This run uses the ASAP7 PDK with modified .lib files. The gates' delay, capacitance and power values were changed, so the results differ from those of the original ASAP7. The other PDK files (.lef, .gds, wire RC) are unchanged.

`src/rtl/piso_tx.sv`:
```
// Parallel-in/serial-out byte transmitter: a small word FIFO in front of an
// MSB-first shifter, valid/ready on both the parallel and the serial side.
module piso_tx #(
    parameter int W     = 8,
    parameter int DEPTH = 2
) (
    input  logic         clk,
    input  logic         rst,
    input  logic [W-1:0] data_parallel_i,
    input  logic         valid_parallel_i,
    output logic         ready_parallel_o,
    output logic         data_serial_o,
    output logic         valid_serial_o,
    input  logic         ready_serial_i,
    output logic         byte_done_o,
    output logic         busy_o
);

    localparam int CW = (W > 1) ? $clog2(W) : 1;
    localparam int AW = $clog2(DEPTH);

    typedef enum logic {
        S_IDLE,
        S_SHIFT
    } state_t;

    state_t         r_state;
    state_t         w_state_nxt;
    logic [W-1:0]   r_mem [DEPTH];
    logic [AW-1:0]  r_wr_ptr;
    logic [AW-1:0]  r_rd_ptr;
    logic [AW:0]    r_count;
    logic [AW:0]    w_count_nxt;
    logic [W-1:0]   r_shift;
    logic [CW-1:0]  r_bit_cnt;
    logic           r_ready;
    logic           r_done;
    logic           w_push;
    logic           w_pop;
    logic           w_xfer;
    logic           w_last;
    logic           w_fifo_ne;

    assign w_push    = valid_parallel_i && r_ready;
    assign w_fifo_ne = (r_count != '0);
    assign w_xfer    = (r_state == S_SHIFT) && ready_serial_i;
    assign w_last    = w_xfer && (r_bit_cnt == CW'(W - 1));

    // A finished word is replaced at the same edge when one is queued,
    // so back-to-back words leave no idle bit between them.
    always_comb begin
        w_state_nxt = r_state;
        w_pop       = 1'b0;
        unique case (r_state)
            S_IDLE: begin
                if (w_fifo_ne) begin
                    w_pop       = 1'b1;
                    w_state_nxt = S_SHIFT;
                end
            end
            S_SHIFT: begin
                if (w_last) begin
                    if (w_fifo_ne) begin
                        w_pop = 1'b1;
                    end else begin
                        w_state_nxt = S_IDLE;
                    end
                end
            end
            default: begin
                w_state_nxt = S_IDLE;
            end
        endcase
    end

    always_comb begin
        w_count_nxt = r_count + (AW + 1)'(w_push) - (AW + 1)'(w_pop);
    end

    always_ff @(posedge clk or posedge rst) begin
        if (rst) begin
            r_state <= S_IDLE;
        end else begin
            r_state <= w_state_nxt;
        end
    end

    always_ff @(posedge clk) begin
        if (w_push) begin
            r_mem[r_wr_ptr] <= data_parallel_i;
        end
    end

    always_ff @(posedge clk or posedge rst) begin
        if (rst) begin
            r_wr_ptr <= '0;
            r_rd_ptr <= '0;
            r_count  <= '0;
            r_ready  <= 1'b0;
        end else begin
            if (w_push) begin
                r_wr_ptr <= r_wr_ptr + AW'(1);
            end
            if (w_pop) begin
                r_rd_ptr <= r_rd_ptr + AW'(1);
            end
            r_count <= w_count_nxt;
            r_ready <= (w_count_nxt < (AW + 1)'(DEPTH));
        end
    end

    always_ff @(posedge clk or posedge rst) begin
        if (rst) begin
            r_shift   <= '0;
            r_bit_cnt <= '0;
            r_done    <= 1'b0;
        end else begin
            if (w_pop) begin
                r_shift   <= r_mem[r_rd_ptr];
                r_bit_cnt <= '0;
            end else if (w_xfer) begin
                r_shift   <= {r_shift[W-2:0], 1'b0};
                r_bit_cnt <= r_bit_cnt + CW'(1);
            end
            r_done <= w_last;
        end
    end

    assign ready_parallel_o = r_ready;
    assign data_serial_o    = r_shift[W-1];
    assign valid_serial_o   = (r_state == S_SHIFT);
    assign byte_done_o      = r_done;
    assign busy_o           = valid_serial_o || w_fifo_ne;

endmodule

```
`config.mk`:
```
export PLATFORM = asap7
export DESIGN_NAME = piso_tx
export DESIGN_NICKNAME = d
export VERILOG_FILES = /design/src/rtl/piso_tx.sv
export SDC_FILE = /design/constraint.sdc
export NUM_CORES = 1
export LEC_CHECK = 0
export BC_NLDM_LIB_FILES = /design/modified/asap7sc7p5t_AO_RVT_FF_nldm_211120.lib /design/modified/asap7sc7p5t_INVBUF_RVT_FF_nldm_220122.lib /design/modified/asap7sc7p5t_OA_RVT_FF_nldm_211120.lib /design/modified/asap7sc7p5t_SIMPLE_RVT_FF_nldm_211120.lib /design/modified/asap7sc7p5t_SEQ_RVT_FF_nldm_220123.lib
export BUFFER_PORTS_ARGS = -buffer_cell BUFx2_ASAP7_75t_R
export CORE_UTILIZATION = 63
export CORNER = BC
export DETAILED_ROUTE_END_ITERATION = 10
export PLACE_DENSITY = 0.81
export SETUP_SLACK_MARGIN = 10.0
export SLEW_MARGIN = 20
export SYNTH_ARGS = -nofsm -noshare
export SYNTH_HDL_FRONTEND = slang
export SYNTH_SLANG_ARGS = --single-unit
```
`constraint.sdc`:
```
# times in ps, capacitances in fF
create_clock -name clk -period 308 [get_ports clk]
set_input_delay 30.8 -clock clk [delete_from_list [all_inputs] [get_ports clk]]
set_output_delay 30.8 -clock clk [all_outputs]
set_load 2 [all_outputs]
```
`asap7_excerpts/config.mk`:
```
# From asap7/config.mk (excerpt)
# The design's config.mk overrides what is set with ?=.
export DONT_USE_CELLS          = *x1p*_ASAP7* *xp*_ASAP7*
export DONT_USE_CELLS          += SDF* ICG*
export PLACE_DENSITY ?= 0.60
export MIN_ROUTING_LAYER       ?= M2
export MIN_CLK_ROUTING_LAYER   ?= M4
export MAX_ROUTING_LAYER       ?= M7
```
`asap7_excerpts/tech.lef`:
```
# From asap7/lef/asap7_tech_1x_201209.lef (excerpt)
LAYER M1
  TYPE ROUTING ;
  DIRECTION VERTICAL ;
  PITCH 0.036 ;
  WIDTH 0.018 ;
END M1
LAYER M2
  TYPE ROUTING ;
  DIRECTION HORIZONTAL ;
  WIDTH 0.018 ;
  PITCH 0.045 0.036 ;
END M2
LAYER M3
  TYPE ROUTING ;
  DIRECTION VERTICAL ;
  PITCH 0.036 ;
  WIDTH 0.018 ;
END M3
LAYER M4
  TYPE ROUTING ;
  DIRECTION HORIZONTAL ;
  PITCH 0.048 ;
  WIDTH 0.024 ;
END M4
LAYER M5
  TYPE ROUTING ;
  DIRECTION VERTICAL ;
  PITCH 0.048 ;
  WIDTH 0.024 ;
END M5
LAYER M6
  TYPE ROUTING ;
  DIRECTION HORIZONTAL ;
  PITCH 0.064 ;
  WIDTH 0.032 ;
END M6
LAYER M7
  TYPE ROUTING ;
  DIRECTION VERTICAL ;
  PITCH 0.064 ;
  WIDTH 0.032 ;
  TYPE ROUTING ;
  DIRECTION VERTICAL ;
END M7
# From asap7/lef/asap7sc7p5t_28_R_1x_220121a.lef (excerpt)
SITE asap7sc7p5t
  CLASS CORE ;
  SIZE 0.054 BY 0.270 ;
END asap7sc7p5t
```
`asap7_excerpts/setRC.tcl`:
```
# From asap7/setRC.tcl (excerpt)
# kohm/um and fF/um, for estimates until the routed wires are extracted.
set_layer_rc -layer M2 -resistance 4.62311E-02 -capacitance 1.84542E-01
set_layer_rc -layer M3 -resistance 3.63251E-02 -capacitance 1.53955E-01
set_layer_rc -layer M4 -resistance 2.03083E-02 -capacitance 1.89434E-01
set_layer_rc -layer M5 -resistance 1.93005E-02 -capacitance 1.71593E-01
set_layer_rc -layer M6 -resistance 1.18619E-02 -capacitance 1.76146E-01
set_layer_rc -layer M7 -resistance 1.25311E-02 -capacitance 1.47030E-01
set_wire_rc -signal -resistance 3.23151E-02 -capacitance 1.73323E-01
set_wire_rc -clock -resistance 5.13971E-02 -capacitance 1.44549E-01
```
`asap7_excerpts/modified/cells.lib`:
```
/* Modified .lib (not the original ASAP7 values) */
/* An excerpt, not the whole library; the values are the modified ones that the flow read. It holds,
   for a selection of cell families, the type with the most instances after synthesis (run 1). It
   also covers part of the worst setup path after synthesis (run 1). Some of that path's arcs have
   their delay table, with only the index points near the path's slews and loads. Further tables are
   examples, with their first few index points only. All files have the units and conditions of the
   first. Other cells, attributes and tables are omitted. */
/* /design/modified/asap7sc7p5t_AO_RVT_FF_nldm_211120.lib (modified) */
library (asap7sc7p5t_AO_RVT_FF_nldm_211120) {
  delay_model : table_lookup;
  capacitive_load_unit (1,ff);
  leakage_power_unit : "1pW";
  time_unit : "1ps";
  voltage_unit : "1V";
  nom_voltage : 0.77;
  lu_table_template (delay_template_7x7_x1) {
    variable_1 : input_net_transition;
    variable_2 : total_output_net_capacitance;
  }
  cell (AO21x1_ASAP7_75t_R) {
    area : 0.08748;
    leakage_power () {
      value : 66.4322;
    }
    pin (Y) {
      direction : output;
      function : "(A1 * A2) + (B)";
      timing () {
        related_pin : "A1";
        timing_sense : positive_unate;
        timing_type : combinational;
        cell_rise (delay_template_7x7_x1) {
          index_1 ("5, 10");
          index_2 ("0.72, 1.44, 2.88");
          values ( \
            "10.3366, 12.2435, 15.659", \
            "11.0726, 12.9826, 16.3936" \
          );
        }
      }
    }
    pin (A1) {
      direction : input;
      capacitance : 0.675809;
    }
    pin (A2) {
      direction : input;
      capacitance : 0.691249;
    }
    pin (B) {
      direction : input;
      capacitance : 0.691565;
    }
  }
}
/* /design/modified/asap7sc7p5t_INVBUF_RVT_FF_nldm_220122.lib (modified) */
library (asap7sc7p5t_INVBUF_RVT_FF_nldm_211120) {
  lu_table_template (delay_template_7x7_x1) {
    variable_1 : input_net_transition;
    variable_2 : total_output_net_capacitance;
  }
  cell (BUFx2_ASAP7_75t_R) {
    area : 0.0729;
    leakage_power () {
      value : 81.7599;
    }
    pin (Y) {
      direction : output;
      function : "A";
      timing () {
        related_pin : "A";
        timing_sense : positive_unate;
        timing_type : combinational;
        cell_rise (delay_template_7x7_x1) {
          index_1 ("5, 10");
          index_2 ("1.44, 2.88, 5.76");
          values ( \
            "10.3947, 12.2681, 15.59", \
            "11.6438, 13.5123, 16.8363" \
          );
        }
      }
    }
    pin (A) {
      direction : input;
      capacitance : 0.588583;
    }
  }
  cell (INVx1_ASAP7_75t_R) {
    area : 0.04374;
    leakage_power () {
      value : 36.204;
    }
    pin (Y) {
      direction : output;
      function : "!A";
      timing () {
        related_pin : "A";
        timing_sense : negative_unate;
        timing_type : combinational;
        cell_rise (delay_template_7x7_x1) {
          index_1 ("5, 10");
          index_2 ("0.72, 1.44, 2.88");
          values ( \
            "6.33211, 8.73981, 13.4545", \
            "8.13408, 10.7901, 15.4835" \
          );
        }
      }
    }
    pin (A) {
      direction : input;
      capacitance : 0.560647;
    }
  }
}
/* /design/modified/asap7sc7p5t_OA_RVT_FF_nldm_211120.lib (modified) */
library (asap7sc7p5t_OA_RVT_FF_nldm_211120) {
  lu_table_template (delay_template_7x7_x1) {
    variable_1 : input_net_transition;
    variable_2 : total_output_net_capacitance;
  }
  power_lut_template (power_template_7x7_x1) {
    variable_1 : input_transition_time;
    variable_2 : total_output_net_capacitance;
  }
  cell (OA31x2_ASAP7_75t_R) {
    area : 0.2187;
    pin (Y) {
      direction : output;
      function : "(A1 * B1) + (A2 * B1) + (A3 * B1)";
      timing () {
        related_pin : "A3";
        timing_sense : positive_unate;
        timing_type : combinational;
        cell_fall (delay_template_7x7_x1) {
          index_1 ("5, 10, 20, 40");
          index_2 ("1.44, 2.88, 5.76");
          values ( \
            "19.5708, 22.5543, 27.4846", \
            "21.0477, 24.0256, 28.9677", \
            "24.2865, 27.2529, 32.1584", \
            "28.8111, 31.8749, 36.9443" \
          );
        }
      }
    }
    pin (A1) {
      direction : input;
      capacitance : 1.07454;
    }
    pin (A2) {
      direction : input;
      capacitance : 1.07928;
    }
    pin (A3) {
      direction : input;
      capacitance : 1.27456;
    }
    pin (B1) {
      direction : input;
      capacitance : 0.61178;
    }
  }
  cell (OAI21x1_ASAP7_75t_R) {
    area : 0.11664;
    leakage_power () {
      value : 74.1754;
    }
    pin (Y) {
      direction : output;
      function : "(!A1 * !A2) + (!B)";
      internal_power () {
        related_pin : "B";
        when : "(!A1 * A2)";
        rise_power (power_template_7x7_x1) {
          index_1 ("5, 10");
          index_2 ("0.72, 1.44");
          values ( \
            "0.461781, 0.47071", \
            "0.451083, 0.456471" \
          );
        }
      }
    }
    pin (A1) {
      direction : input;
      capacitance : 1.36313;
    }
    pin (A2) {
      direction : input;
      capacitance : 1.18681;
    }
    pin (B) {
      direction : input;
      capacitance : 1.51678;
    }
  }
}
/* /design/modified/asap7sc7p5t_SIMPLE_RVT_FF_nldm_211120.lib (modified) */
library (asap7sc7p5t_SIMPLE_RVT_FF_nldm_250407) {
  lu_table_template (delay_template_7x7) {
    variable_1 : input_net_transition;
    variable_2 : total_output_net_capacitance;
  }
  power_lut_template (power_template_7x7) {
    variable_1 : input_transition_time;
    variable_2 : total_output_net_capacitance;
  }
  cell (AND2x2_ASAP7_75t_R) {
    area : 0.08748;
    cell_leakage_power : 100.528;
    leakage_power () {
      value : 100.528;
    }
    pin (Y) {
      direction : output;
      function : "(A * B)";
      timing () {
        related_pin : "A";
        timing_sense : positive_unate;
        timing_type : combinational;
        cell_rise (delay_template_7x7) {
          index_1 ("5, 10");
          index_2 ("1.44, 2.88");
          values ( \
            "14.953, 17.5134", \
            "15.9511, 18.509" \
          );
        }
      }
    }
    pin (A) {
      direction : input;
      capacitance : 0.429801;
    }
    pin (B) {
      direction : input;
      capacitance : 0.438528;
    }
  }
  cell (NAND2x1_ASAP7_75t_R) {
    area : 0.08748;
    cell_leakage_power : 70.8321;
    leakage_power () {
      value : 70.8321;
    }
    pin (Y) {
      direction : output;
      function : "(!A) + (!B)";
      timing () {
        related_pin : "A";
        timing_sense : negative_unate;
        timing_type : combinational;
        cell_rise (delay_template_7x7) {
          index_1 ("5, 10, 20");
          index_2 ("0.72, 1.44, 2.88");
          values ( \
            "5.42846, 6.83004, 9.55451", \
            "6.57579, 7.98574, 10.7288", \
            "8.60601, 10.2836, 13.1348" \
          );
        }
      }
      internal_power () {
        related_pin : "B";
        rise_power (power_template_7x7) {
          index_1 ("5, 10, 20");
          index_2 ("0.72, 1.44, 2.88");
          values ( \
            "0.31597, 0.345458, 0.372438", \
            "0.288184, 0.313767, 0.343524", \
            "0.27836, 0.293665, 0.314198" \
          );
        }
      }
    }
    pin (A) {
      direction : input;
      capacitance : 1.10056;
    }
    pin (B) {
      direction : input;
      capacitance : 1.10216;
    }
  }
  cell (NOR2x1_ASAP7_75t_R) {
    area : 0.08748;
    cell_leakage_power : 41.7443;
    leakage_power () {
      value : 41.7443;
    }
    pin (Y) {
      direction : output;
      function : "(!A * !B)";
      timing () {
        related_pin : "A";
        timing_sense : negative_unate;
        timing_type : combinational;
        cell_rise (delay_template_7x7) {
          index_1 ("5, 10, 20");
          index_2 ("0.72, 1.44");
          values ( \
            "6.79579, 8.68784", \
            "8.01646, 9.9689", \
            "9.58907, 11.9169" \
          );
        }
      }
    }
    pin (A) {
      direction : input;
      capacitance : 1.11123;
    }
    pin (B) {
      direction : input;
      capacitance : 1.12627;
    }
  }
  cell (OR2x2_ASAP7_75t_R) {
    area : 0.08748;
    cell_leakage_power : 91.8471;
    leakage_power () {
      value : 91.8471;
    }
    pin (Y) {
      direction : output;
      function : "(A) + (B)";
      timing () {
        related_pin : "B";
        timing_sense : positive_unate;
        timing_type : combinational;
        cell_fall (delay_template_7x7) {
          index_1 ("10, 20");
          index_2 ("1.44, 2.88");
          values ( \
            "23.3847, 26.6208", \
            "27.3833, 30.6013" \
          );
        }
      }
    }
    pin (A) {
      direction : input;
      capacitance : 0.493742;
    }
    pin (B) {
      direction : input;
      capacitance : 0.491956;
    }
  }
  cell (OR2x6_ASAP7_75t_R) {
    area : 0.17496;
    pin (Y) {
      direction : output;
      function : "(A) + (B)";
      timing () {
        related_pin : "B";
        timing_sense : positive_unate;
        timing_type : combinational;
        cell_fall (delay_template_7x7) {
          index_1 ("40, 80");
          index_2 ("2.88, 5.76");
          values ( \
            "33.9769, 36.7113", \
            "41.3676, 44.2311" \
          );
        }
      }
    }
    pin (A) {
      direction : input;
      capacitance : 0.957146;
    }
    pin (B) {
      direction : input;
      capacitance : 0.953061;
    }
  }
  cell (TIEHIx1_ASAP7_75t_R) {
    area : 0.04374;
    cell_leakage_power : 0.873494;
    leakage_power () {
      value : 0.873494;
    }
    pin (H) {
      direction : output;
      function : "1";
    }
  }
  cell (XNOR2x2_ASAP7_75t_R) {
    area : 0.16038;
    cell_leakage_power : 148.19;
    leakage_power () {
      value : 148.19;
    }
    pin (Y) {
      direction : output;
      function : "(A * B) + (!A * !B)";
      timing () {
        related_pin : "A";
        timing_sense : non_unate;
        timing_type : combinational;
        cell_rise (delay_template_7x7) {
          index_1 ("5, 10, 20");
          index_2 ("1.44, 2.88, 5.76");
          values ( \
            "17.4177, 19.3223, 22.7417", \
            "18.3882, 20.2973, 23.7134", \
            "20.0868, 21.9936, 25.4184" \
          );
        }
      }
    }
    pin (A) {
      direction : input;
      capacitance : 0.85497;
    }
    pin (B) {
      direction : input;
      capacitance : 0.801329;
    }
  }
}
/* /design/modified/asap7sc7p5t_SEQ_RVT_FF_nldm_220123.lib (modified) */
library (asap7sc7p5t_SEQ_RVT_FF_nldm_220123) {
  lu_table_template (delay_template_7x7) {
    variable_1 : input_net_transition;
    variable_2 : total_output_net_capacitance;
  }
  power_lut_template (passive_power_template_7x1) {
    variable_1 : input_transition_time;
  }
  cell (DFFASRHQNx1_ASAP7_75t_R) {
    area : 0.37908;
    leakage_power () {
      value : 156.35;
    }
    pin (QN) {
      direction : output;
      function : "IQN";
      timing () {
        related_pin : "CLK";
        timing_sense : non_unate;
        timing_type : rising_edge;
        cell_fall (delay_template_7x7) {
          index_1 ("5, 10");
          index_2 ("2.88, 5.76");
          values ( \
            "60.316, 72.743", \
            "62.2999, 74.7231" \
          );
        }
      }
    }
    pin (CLK) {
      direction : input;
      capacitance : 0.427679;
      internal_power () {
        when : "(!D * !RESETN * !SETN * !QN)";
        rise_power (passive_power_template_7x1) {
          index_1 ("5, 10, 20");
          values ( \
            "0.32781, 0.323067, 0.318473" \
          );
        }
      }
    }
    pin (D) {
      direction : input;
      capacitance : 0.529915;
    }
    pin (RESETN) {
      direction : input;
      capacitance : 0.682473;
    }
    pin (SETN) {
      direction : input;
      capacitance : 0.989791;
    }
    ff (IQN,IQNN) {
      clear : "!SETN";
      clocked_on : "CLK";
      next_state : "!D";
      preset : "!RESETN";
    }
  }
}
```
The following results are with the modified .lib, not the original.
# --- After elaboration in Yosys (flattened, before gate mapping) ---
# Memory sizes are Yosys's and may differ from the RTL's.
# Index checks and enable logic that the tools add are counted.
totals:
  register_bits: 18
  ram_bits: 16
  output_inout_bits: 5
  memories: 1
mem_list:
  columns: ["memory", "depth", "word_bits", "rd", "rd_clocked_by_memory_dff", "write_ports", "line_no", "text"]
  rows:
  - ["r_mem", 2, 8, 1, 0, 1, "29", "logic [W-1:0] r_mem [DEPTH];"]
op_classes:
  addsub: 5
  order_cmp: 1
  eq_ne: 1
  muxes: 11
  bitwise: 1
  reduce_logical: 6
op_table:
  columns: ["operator", "n"]
  rows:
  - ["8-bit two-way mux", 2]
  - ["3-bit two-way mux", 2]
  - ["1-bit two-way mux", 5]
  - ["1-bit case mux with 2 select lines", 2]
  - ["2-bit nonzero test", 2]
  - ["3-bit by 1-bit adder with 3-bit output (second input constant)", 1]
  - ["3-bit equality test (second input constant)", 1]
  - ["1-bit logical AND", 3]
  - ["1-bit adder (second input constant)", 2]
  - ["2-bit by 1-bit adder with 2-bit output", 1]
  - ["2-bit < comparator (second input constant)", 1]
  - ["2-bit by 1-bit subtractor with 2-bit output", 1]
  - ["1-bit logical OR", 1]
  - ["1-bit NOT", 1]

# --- Longest topological paths before layout ---
# Gate-level depths: netlist (run 1).
depth:
  depth_word: 6
  mapped_depth: 6

# --- Worst setup path before layout (run 1) ---
# OpenSTA, ideal clock, no wires.
synth_path:
  path_type: "reg-to-reg"
  startpoint: "reg r_bit_cnt[0]"
  endpoint: "reg r_bit_cnt[1]"
  setup_time_ps: 8.1
  t_arrival_ps: 180.8
  t_required_ps: 299.9
  setup_slack_ps: 119.1
  stages_incl_launch_ff: 5
  synth_period_minus_slack_ps: 188.9
  cell_sequence: "DFFASRHQNx1 OR2x6 OA31x2 OR2x2 OA211x2"
synth_between:
  elab_chain_cells: 5
  elab_cells_between_ends: 8
synth_lines:
  columns: ["element", "line_no", "text"]
  rows:
  - ["start: declaration", "35", "logic [CW-1:0] r_bit_cnt;"]
  - ["start signal: assignment", "123", "r_bit_cnt <= r_bit_cnt + CW'(1);"]
  - ["3-bit equality test", "47", "assign w_last = w_xfer && (r_bit_cnt == CW'(W - 1));"]
  - ["1-bit logical AND", "47", null]
  - ["1-bit two-way mux", "62", "if (w_last) begin"]
  - ["1-bit case mux with 2 select lines", "54", "unique case (r_state)"]
  - ["3-bit two-way mux / 2-bit nonzero test (equally long branches)", null, null]
# Several ways; a longest one is shown, not always the timed one. The select of a mux whose other input is x is not followed.
# A chain may end at the register's enable or synchronous reset.

# --- Worst setup path in the final report (run 1) ---
layout_path:
  startpoint: "reg r_state, in the netlist valid_serial_o"
  endpoint: "reg r_bit_cnt[1]"
layout_between:
  elab_chain_cells: 5
  elab_cells_between_ends: 7
layout_lines:
  columns: ["element", "line_no", "text"]
  rows:
  - ["start: declaration", "27", "state_t r_state;"]
  - ["start signal: assignment", "84", "r_state <= w_state_nxt;"]
  - ["1-bit logical AND", "46", "assign w_xfer = (r_state == S_SHIFT) && ready_serial_i;"]
  - ["1-bit logical AND", "47", null]
  - ["1-bit two-way mux", "62", null]
  - ["1-bit case mux with 2 select lines", "54", null]
  - ["3-bit two-way mux / 2-bit nonzero test (equally long branches)", null, null]
# Several ways; a longest one is shown, not always the timed one.

# --- Cells and area after synthesis (run 1), for the excerpt's cell types ---
synth_cell_usage:
  columns: ["cell_type", "n", "area_um2"]
  rows:
  - ["DFFASRHQNx1", 18, 6.823]
  - ["INVx1", 17, 0.744]
  - ["NAND2x1", 14, 1.225]
  - ["OAI21x1", 11, 1.283]
  - ["AO21x1", 10, 0.875]
  - ["NOR2x1", 10, 0.875]
  - ["OR2x2", 9, 0.787]
  - ["AND2x2", 8, 0.700]
  - ["BUFx2", 5, 0.364]
  - ["XNOR2x2", 2, 0.321]
  - ["OA31x2", 1, 0.219]
  - ["OR2x6", 1, 0.175]
  - ["TIEHIx1", 1, 0.044]
  - ["other types (18)", 55, 9.535]
  - ["total", 162, 23.970]

# --- Worst setup path after synthesis (run 1), arc by arc ---
# OpenSTA, ideal clock, no wires.
synth_path_start:
  path_type: "reg-to-reg"
  launch_clock_arrival_ps: 0.0
synth_arcs:
  columns: ["cell_type", "pins", "edge_in_out", "input_slew_ps", "load_cap_fF", "cell_delay_ps"]
  rows:
  - ["DFFASRHQNx1", "CLK to QN", "rise to fall", 0.0, 4.44, 65.1]
  - ["OR2x6", "B to Y", "fall to fall", 44.2, 2.41, 34.3]
  - ["OA31x2", "A3 to Y", "fall to fall", 11.3, 2.81, 24.3]
  - ["OR2x2", "B to Y", "fall to fall", 15.5, 1.34, 25.4]
  - ["OA211x2", "C to Y", "fall to fall", 10.4, 0.53, 31.8]
synth_path_end:
  t_arrival_ps: 180.8
  t_required_ps: 299.9
  setup_slack_ps: 119.1

The following results are with the modified .lib, not the original.
==> results.tsv, run 1 <==
metric	value	unit
status	complete, no violations	
setup_viol	0	
routed_via_density	6.08	
drt_iter0_drc	14	
ios	17	
crit_start	valid_serial_o	
netlist_top_cells_area	DFFASRHQNx1 (28%), DFFHQNx1 (19%), OAI21x1 (5.4%), NAND2x1 (5.1%), AO221x1 (4.3%)	
synth_simple_gate_area_share	20.9	%
final_util	74.0	%
synth_area_leader_cell	DFFASRHQNx1	
grt.overflow.total	0	
route.m4.wl	26	um
pre_cts_ws	94.6	ps
endpoint_kind	register	
irDropWorstVdd	7.66	mV
synth_compound_area_share	20.9	%
timing.final.crit_share	70.5	%
grt_max_degree	19	
start_util	66.1	%
syn_to_final_growth	11.9	%
drtAntennaViolNets	0	
fp.dieW	8.17	um
clk_latency	29	ps
n_fill_cell	180	
htreeDepth	2	
synth_comb_area_leader	simple AND/OR/NAND/NOR gates	
startpoint_type	register	
worst_clock_skew	2.47	ps
synthAdderAreaFrac	0	%
cts-resized-gates	0	
cts_tree	done	
worstHoldStart	data_parallel_i[6]	
wl_m2	135	um
yosysMostFrequentCell	DFFASRHQNx1	
async_reset_ff_share	52.9	%
hold_buffers	0	
cts_buffers	5	
root_buffer	BUFx2	
postCtsSetupRepairBufs	0	
place.gp.congestion	0.506	
drv_cap	0	
dr_total_vias	1446	
rows	22	
hpwlAfterDp	255	um
nets	205	
multi_input_area	10.6	um^2
syn_area	24.0	um^2
ys.flop_type	DFFASRHQNx1	
wl_per_cell	1.43	um
cp_max_fo	11	
yosys_warnings	1	
drt_pre_antenna_iters	3	
cts_sinks	34	
ys_types	31	
max_freq	4610	MHz
p_leak	12.6	nW
clk_path_buf_depth	2	
fin_ws	91.0	ps
die_area	66.7	um^2
rr_startpoint	valid_serial_o	
seqCellArea	11.5	um^2
drt_wl_total	341	um
hold_class	in -> reg	
syn_area_per_cell	0.148	um^2
critical_path_arrival	229	ps
drv_slew	0	
setup_tns	0	ps
gr-usage-all-layers	6.88	%
synth-xor-area-share	2.68	%
syn_inst	162	
drc	0	
maxSlewHeadroom	56.9	%
p_per_area	29500	nW/um^2
layout-drive-gt1-share	30.9	%
grt_pass1_vias	1379	
grt_pass1_wl	583	um
critPathKind	reg -> reg	
port_buffers	16	
wl_m3	168	um
synthTopCellsByCount	DFFASRHQNx1 (18), INVx1 (17), DFFHQNx1 (16)	
synth_seq_area_share	47.9	%
hold_viol	0	
period_minus_slack	217	ps
diodes	0	
ys_ff_latch	34	
cp.required	320	ps
die_h	8.17	um
tightest_slew	138	ps
rsz0062_at_grt	false	
synth_top_area_share	28.5	%
clk_pin_slew	17	ps
core-area	36.2	um^2
## power breakdown
part	internal [mW]	switching [mW]	total, mW
sequential	0.282	0.0737	0.356
clock	0.0252	0.0494	0.0746
combinational	0.215	0.146	0.361
total	0.523	0.269	0.792
## worst max-delay path, cell delays in order, from the launching register on
cell and delay, ps:
DFFASRHQNx1 99, NAND3x1 25, OAI21x1 32, OAI21x1 17, OA211x2 26
## per-layer routing
layer	vias up	share of wire [%]	GRT usage [%]
M7	-	0	0
M6	0	0	0
M5	0	2.9	2.73
M4	14	7.6	2.72
M3	71	49	13.2
M2	782	40	15.3
M1	579	-	-
## sequential cells by signal, indices dropped and copies added (netlist names)
| register | flops |
|---|---|
| r_bit_cnt | 3 |
| r_shift | 8 |
| r_mem | 16 |
| byte_done_o | 1 |
| ready_parallel_o | 1 |
| valid_serial_o | 1 |
| r_wr_ptr | 1 |
| r_rd_ptr | 1 |
| r_count | 2 |
## final cells by class
type | count | share of cell area [%]
repair buffers | 16 | 4.35
well taps | 44 | 4.78
multi-input cells | 100 | 39.7
tie cells | 18 | 2.93
flip-flops and latches | 34 | 42.8
inverters | 18 | 3.48
clock buffers | 5 | 1.36
clock inverters | 3 | 0.598
## cells by family after synthesis
| logic type | after synthesis |
|---|---|
| AND/OR/NAND/NOR | 53 |
| buffers and inverters | 27 |
| AO/OA/AOI/OAI | 43 |
| other | 1 |
| flip-flops | 34 |
| XOR/XNOR | 4 |
## worst paths after layout
check / slack, ps / cells after the start / end
worst max-delay path: 91 / 4 / r_bit_cnt[1]
worst min-delay path: 6 / 2 / r_mem[0][6]
worst max register to register: 91 / 4 / r_bit_cnt[1]
worst min register to register: 48 / 1 / r_mem[0][0]
max in group asynchronous: 270 / 2 / r_count[0]
min in group asynchronous: 16 / 2 / r_shift[5]
## cell usage in the layout (no fill, tap or decap), types with 2 or more instances in the layout
cell type    instances
NOR2x1              10
INVx1               19
OR4x1                2
OAI21x1             11
XOR2x2               2
AND2x2               8
AO221x1              7
NAND3x1              2
AO32x1               2
BUFx2               21
OA21x2              10
DFFASRHQNx1         18
DFFHQNx1            16
OR2x2                9
NAND2x1             14
XNOR2x2              2
AND3x1               3
AO21x1              10
TIEHIx1             18
## metrics by stage
stage	power, mW	instance area, um^2	instances	hold WS (ps)
6_report	0.792	26.8	238	5.97
5_1_grt	0.818	26.8	238	4.02
4_1_cts	0.793	26.8	238	5.62
3_5_place_dp	0.721	26.3	230	40.2
3_3_place_gp	0.715	26.3	230	40.0
2_1_floorplan	0.700	24.7	179	29.5
(Power assumes the default switching activity.)
==> run 2: changes to the inputs <==
- CORE_UTILIZATION: 63 -> 58
- PLACE_DENSITY: 0.81 -> 0.76
- clock period: 308 -> 210 ps (I/O delays scaled with it)
The following results are with the modified .lib, not the original.
==> run 2 against run 1 <==
  * Clock-buffer cell count rose by 1
  * Sequential share of layout area fell by 2.2 points
  * Global-route usage rose by 0.40 points
  * Clock skew rose by 0.29 ps
  * Wire length rose by 6.7%
  * Sequential power rose by 37%
  * Combinational power rose by 63%
  * Non-clock buffer count rose by 16
==> results.tsv, run 2 (synthesis results as in run 1) <==
metric	value	unit
grt_pass1_vias	1488	
cp_max_fo	7	
grt.overflow.total	0	
critical-path-top-delay-family	compound AO/OA/AOI/OAI gates	
rows	23	
hold_viol	0	
timing.final.crit_share	88.6	%
grt_max_degree	19	
rsz0062_at_grt	false	
root_buffer	BUFx2	
drv_slew	0	
tightest_slew	119	ps
largest_reg_flops	16	
whs	5.45	ps
cts_tree	done	
worst_clock_skew	2.76	ps
cts_buffers	5	
drt_iter0_drc	18	
final_common_cell	BUFx2	
port_buffers	16	
hold_buffers	8	
place.gp.congestion	0.482	
path_buf_inv	2	
routed_via_density	5.75	
maxSlewHeadroom	62.8	%
nets	221	
drv_cap	0	
top_register	r_mem	
critical_path_arrival	198	ps
n_fill_cell	219	
core-area	39.6	um^2
max_freq	5380	MHz
endpoint_kind	register	
dr_total_vias	1473	
hpwlAfterDp	262	um
critPathKind	reg -> reg	
drt_wl_total	364	um
die_h	8.43	um
drt_pre_antenna_iters	3	
ios	17	
clk_pin_slew	17	ps
period_minus_slack	186	ps
setup_tns	0	ps
irDropWorstVdd	11.4	mV
setup_viol	0	
status	complete, no violations	
start_util	60.6	%
gr-usage-all-layers	7.28	%
layout_common_cells	BUFx2 (29), INVx1 (18), DFFASRHQNx1 (18), TIEHIx1 (18), DFFHQNx1 (16)	
drc	0	
layout-drive-gt1-share	36.7	%
drtAntennaViolNets	0	
grt_pass1_wl	641	um
cts-resized-gates	0	
hold_class	in -> reg	
wl_per_cell	1.42	um
worstPathCellList	BUFx3 > INVx11 > OA31x2 > OA21x2 > AO221x1	
startpoint_type	register	
p_total	1.21	mW
cpMaxStageDelayCell	DFFASRHQNx1	
clk_latency	29	ps
fp.dieW	8.43	um
diodes	0	
die_area	71.0	um^2
syn_to_final_growth	18.1	%
cts_sinks	34	
cp.required	222	ps
slowest_delay	59	ps
htreeDepth	2	
p_per_area	42700	nW/um^2
postCtsSetupRepairBufs	0	
p_leak	13.6	nW
reg_top3	r_mem x16, r_shift x8, r_bit_cnt x3	
clk_path_buf_depth	2	
run 2: power breakdown:
group          total, mW  internal (mW)  switching, mW
logic              0.590          0.336          0.254
clock network      0.129         0.0545         0.0741
registers          0.489          0.414         0.0751
total               1.21          0.804          0.403
run 2: worst register-to-register path, delay by kind of cell, from the launching register on:
| family | cells | stage delay, ps |
|---|---|---|
| buffers and inverters | 2 | 31 |
| AO/OA/AOI/OAI | 3 | 78 |
| flip-flops | 1 | 59 |
run 2: final timing paths:
check	start	end	slack [ps]	cells past startpoint
max	valid_serial_o	r_shift[5]	24	5
max reg2reg	valid_serial_o	r_shift[5]	24	5
min in group asynchronous	rst	r_wr_ptr	6	2
min	data_parallel_i[2]	r_mem[0][2]	5	3
max in group asynchronous	rst	r_shift[5]	180	2
min reg2reg	r_mem[0][0]	r_mem[0][0]	47	1
run 2: cell type report:
class                           instances  area (um^2)  share of cell area, %
Clock buffer                            6        0.539                   1.91
Clock inverter                          2        0.117                  0.412
Inverter                               18        0.933                   3.30
Multi-Input combinational cell        100         10.6                   37.6
Sequential cell                        34         11.5                   40.6
Tap cell                               46         1.34                   4.74
Tie cell                               18        0.787                   2.78
Timing Repair Buffer                   32         2.45                   8.66
run 2: through the flow:
stage / cell area (um^2) / cells / setup slack, ps / util (%)
after global placement: 27.1 / 240 / 32.9 / 68.4
final: 28.3 / 256 / 24.0 / 71.5
after detailed placement: 27.1 / 240 / 28.5 / 68.4
after global routing: 28.3 / 256 / 20.8 / 71.5
after CTS: 28.3 / 256 / 25.5 / 71.5
after floorplan: 24.7 / 179 / 21.1 / -
run 2: routing by layer:
metal / GRT usage, % / wire length [um] / vias up
M1: - / - / 611
M2: 16.2 / 148 / 795
M7: 0 / 0 / -
M5: 3.09 / 14 / 0
M3: 13.9 / 174 / 50
M4: 2.76 / 26 / 17
M6: 0 / 0 / 0
==> run 3: changes to the inputs <==
- ABC_AREA: not set -> 1
- CORE_MARGIN: not set -> 1.2
- CORE_UTILIZATION: 58 -> 59
- PLACE_DENSITY: 0.76 -> 0.77
The following results are with the modified .lib, not the original.
==> run 3 against run 2 <==
  * Register-to-register slack is essentially flat
  * Non-clock buffer count fell by 14
  * Synthesized cell count is 22% higher
  * Critical path type unchanged
  * Largest cell class is now multi-input combinational cells
==> results.tsv, run 3 <==
metric	value	unit
status	complete, no violations	
hold_class	in -> reg	
synth_top_area_share	26.2	%
top_register	r_mem	
largest_reg_flops	16	
port_buffers	16	
die_area	81.8	um^2
rows	24	
syn_inst	198	
yosys_warnings	1	
irDropWorstVdd	7.68	mV
synth_area_leader_cell	DFFASRHQNx1	
p_leak	14.3	nW
cpMaxStageDelayCell	DFFASRHQNx1	
place.gp.congestion	0.515	
postLayoutCellArea	29.6	um^2
grt_max_degree	19	
diodes	0	
cts_tree	done	
worstPathCellList	NAND2x2 > NAND2x1 > AND2x4 > NOR2x2 > OA21x2	
wl_m3	181	um
ios	17	
routed_via_density	5.38	
p_per_area	39700	nW/um^2
async_reset_ff_share	52.9	%
wl_m2	149	um
grt_pass1_wl	662	um
worst_clock_skew	2.65	ps
drc	0	
cts_buffers	5	
synth_seq_area_share	44.1	%
clk_path_buf_depth	2	
cts-resized-gates	0	
timing.final.crit_share	89.1	%
max_freq	5340	MHz
dr_total_vias	1529	
hold_buffers	0	
startpoint_type	register	
critical-path-top-delay-family	flip-flops	
period_minus_slack	187	ps
critical_path_arrival	199	ps
layout-drive-gt1-share	19.5	%
core-area	42.7	um^2
maxSlewHeadroom	64.1	%
hold_viol	0	
cp_max_fo	10	
root_buffer	BUFx2	
critPathKind	reg -> reg	
ys_ff_latch	34	
htreeDepth	2	
postCtsSetupRepairBufs	0	
drtAntennaViolNets	0	
drv_slew	0	
gr-usage-all-layers	6.48	%
synthTopCellsByCount	NAND2x1 (50), INVx1 (36), AO21x1 (22)	
placed_area	28.9	um^2
die_h	9.05	um
syn_area_per_cell	0.132	um^2
setup_viol	0	
wl_per_cell	1.31	um
hpwlAfterDp	291	um
final_common_cell	NAND2x1	
syn_to_final_growth	13.4	%
p_total	1.17	mW
start_util	61.1	%
ys_types	26	
path_buf_inv	0	
nets	247	
setup_tns	0	ps
yosysMostFrequentCell	NAND2x1	
ys.flop_type	DFFASRHQNx1	
fp.dieW	9.05	um
clk_pin_slew	17	ps
netlist_top_cells_area	DFFASRHQNx1 (26%), DFFHQNx1 (18%), NAND2x1 (17%), AO21x1 (7.4%), INVx1 (6.0%)	
reg_top3	r_mem x16, r_shift x8, r_bit_cnt x3	
drt_wl_total	371	um
cp.required	222	ps
endpoint_kind	register	
tightest_slew	115	ps
slowest_delay	73	ps
cts_sinks	34	
route.m4.wl	23	um
placedCellCount	276	
drt_pre_antenna_iters	2	
drv_cap	0	
syn_area	26.1	um^2
drt_iter0_drc	13	
grt.overflow.total	0	
layout.cells.non_filler	284	
rsz0062_at_grt	false	
grt_pass1_vias	1522	
layout_common_cells	NAND2x1 (50), INVx1 (38), AO21x1 (22)	
clk_latency	29	ps
[run 3: cell count changes after synthesis, sizes merged, moves of 8 or more]
cell / delta
OAI21: -11
NAND2: +38
AND2: -8
NAND3: +8
INV: +23
AO21: +12
OR2: -9
[run 3: path summary, 6_finish.rpt]
| path | startpoint | endpoint | slack [ps] | cells after the start |
|---|---|---|---|---|
| setup / recovery | r_count[1] | r_bit_cnt[0] | 23 | 5 |
| hold / removal | data_parallel_i[7] | r_mem[1][7] | 3 | 2 |
| setup reg to reg | r_count[1] | r_bit_cnt[0] | 23 | 5 |
| hold reg to reg | r_mem[0][1] | r_mem[0][1] | 52 | 2 |
| max in group asynchronous | rst | r_shift[7] | 182 | 2 |
| min in group asynchronous | rst | r_count[1] | 7 | 2 |
[run 3: final cells by class]
class,count,area [um^2]
Inverter,41,1.95
Tie cell,18,0.787
Tap cell,48,1.40
Clock inverter,2,0.0875
Fill cell,224,13.1
Timing Repair Buffer,18,1.34
Sequential cell,34,11.5
Multi-Input combinational cell,117,12.0
Clock buffer,6,0.539
[run 3: cells by family (layout without fill, tap and decap cells)]
family / Yosys count / after routing / synth area share [%]
buffers and inverters: 46 / 67 / 9.90
AND/OR/NAND/NOR: 83 / 83 / 32.5
flip-flops: 34 / 34 / 44.1
XOR/XNOR: 5 / 5 / 3.08
other: 1 / 18 / 0.168
AO/OA/AOI/OAI: 29 / 29 / 10.3
[run 3: power breakdown]
| part | leakage, nW | switching (mW) | internal, mW |
|---|---|---|---|
| clock network | 0.384 | 0.0711 | 0.0522 |
| registers | 3.70 | 0.0576 | 0.405 |
| logic | 10.2 | 0.313 | 0.275 |
| total | 14.3 | 0.442 | 0.733 |
[run 3: layer usage]
| metal | vias up | track usage [%] | share of wire [%] |
|---|---|---|---|
| M6 | 0 | 0 | 0 |
| M7 | - | 0 | 0 |
| M4 | 13 | 2.59 | 6.2 |
| M2 | 813 | 13.7 | 40 |
| M1 | 644 | - | - |
| M3 | 59 | 12.8 | 49 |
| M5 | 0 | 2.54 | 4.6 |
[run 3: metrics by stage]
| step | hold slack, ps | util, % | setup slack, ps |
|---|---|---|---|
| final | 3.06 | 69.2 | 22.9 |
| after global routing | 0.748 | 69.2 | 15.3 |
| after CTS | 1.80 | 69.2 | 22.3 |
| after detailed placement | 37.0 | 67.8 | 26.6 |
| after global placement | 37.0 | 67.8 | 29.8 |
| after floorplan | 25.3 | - | 17.6 |
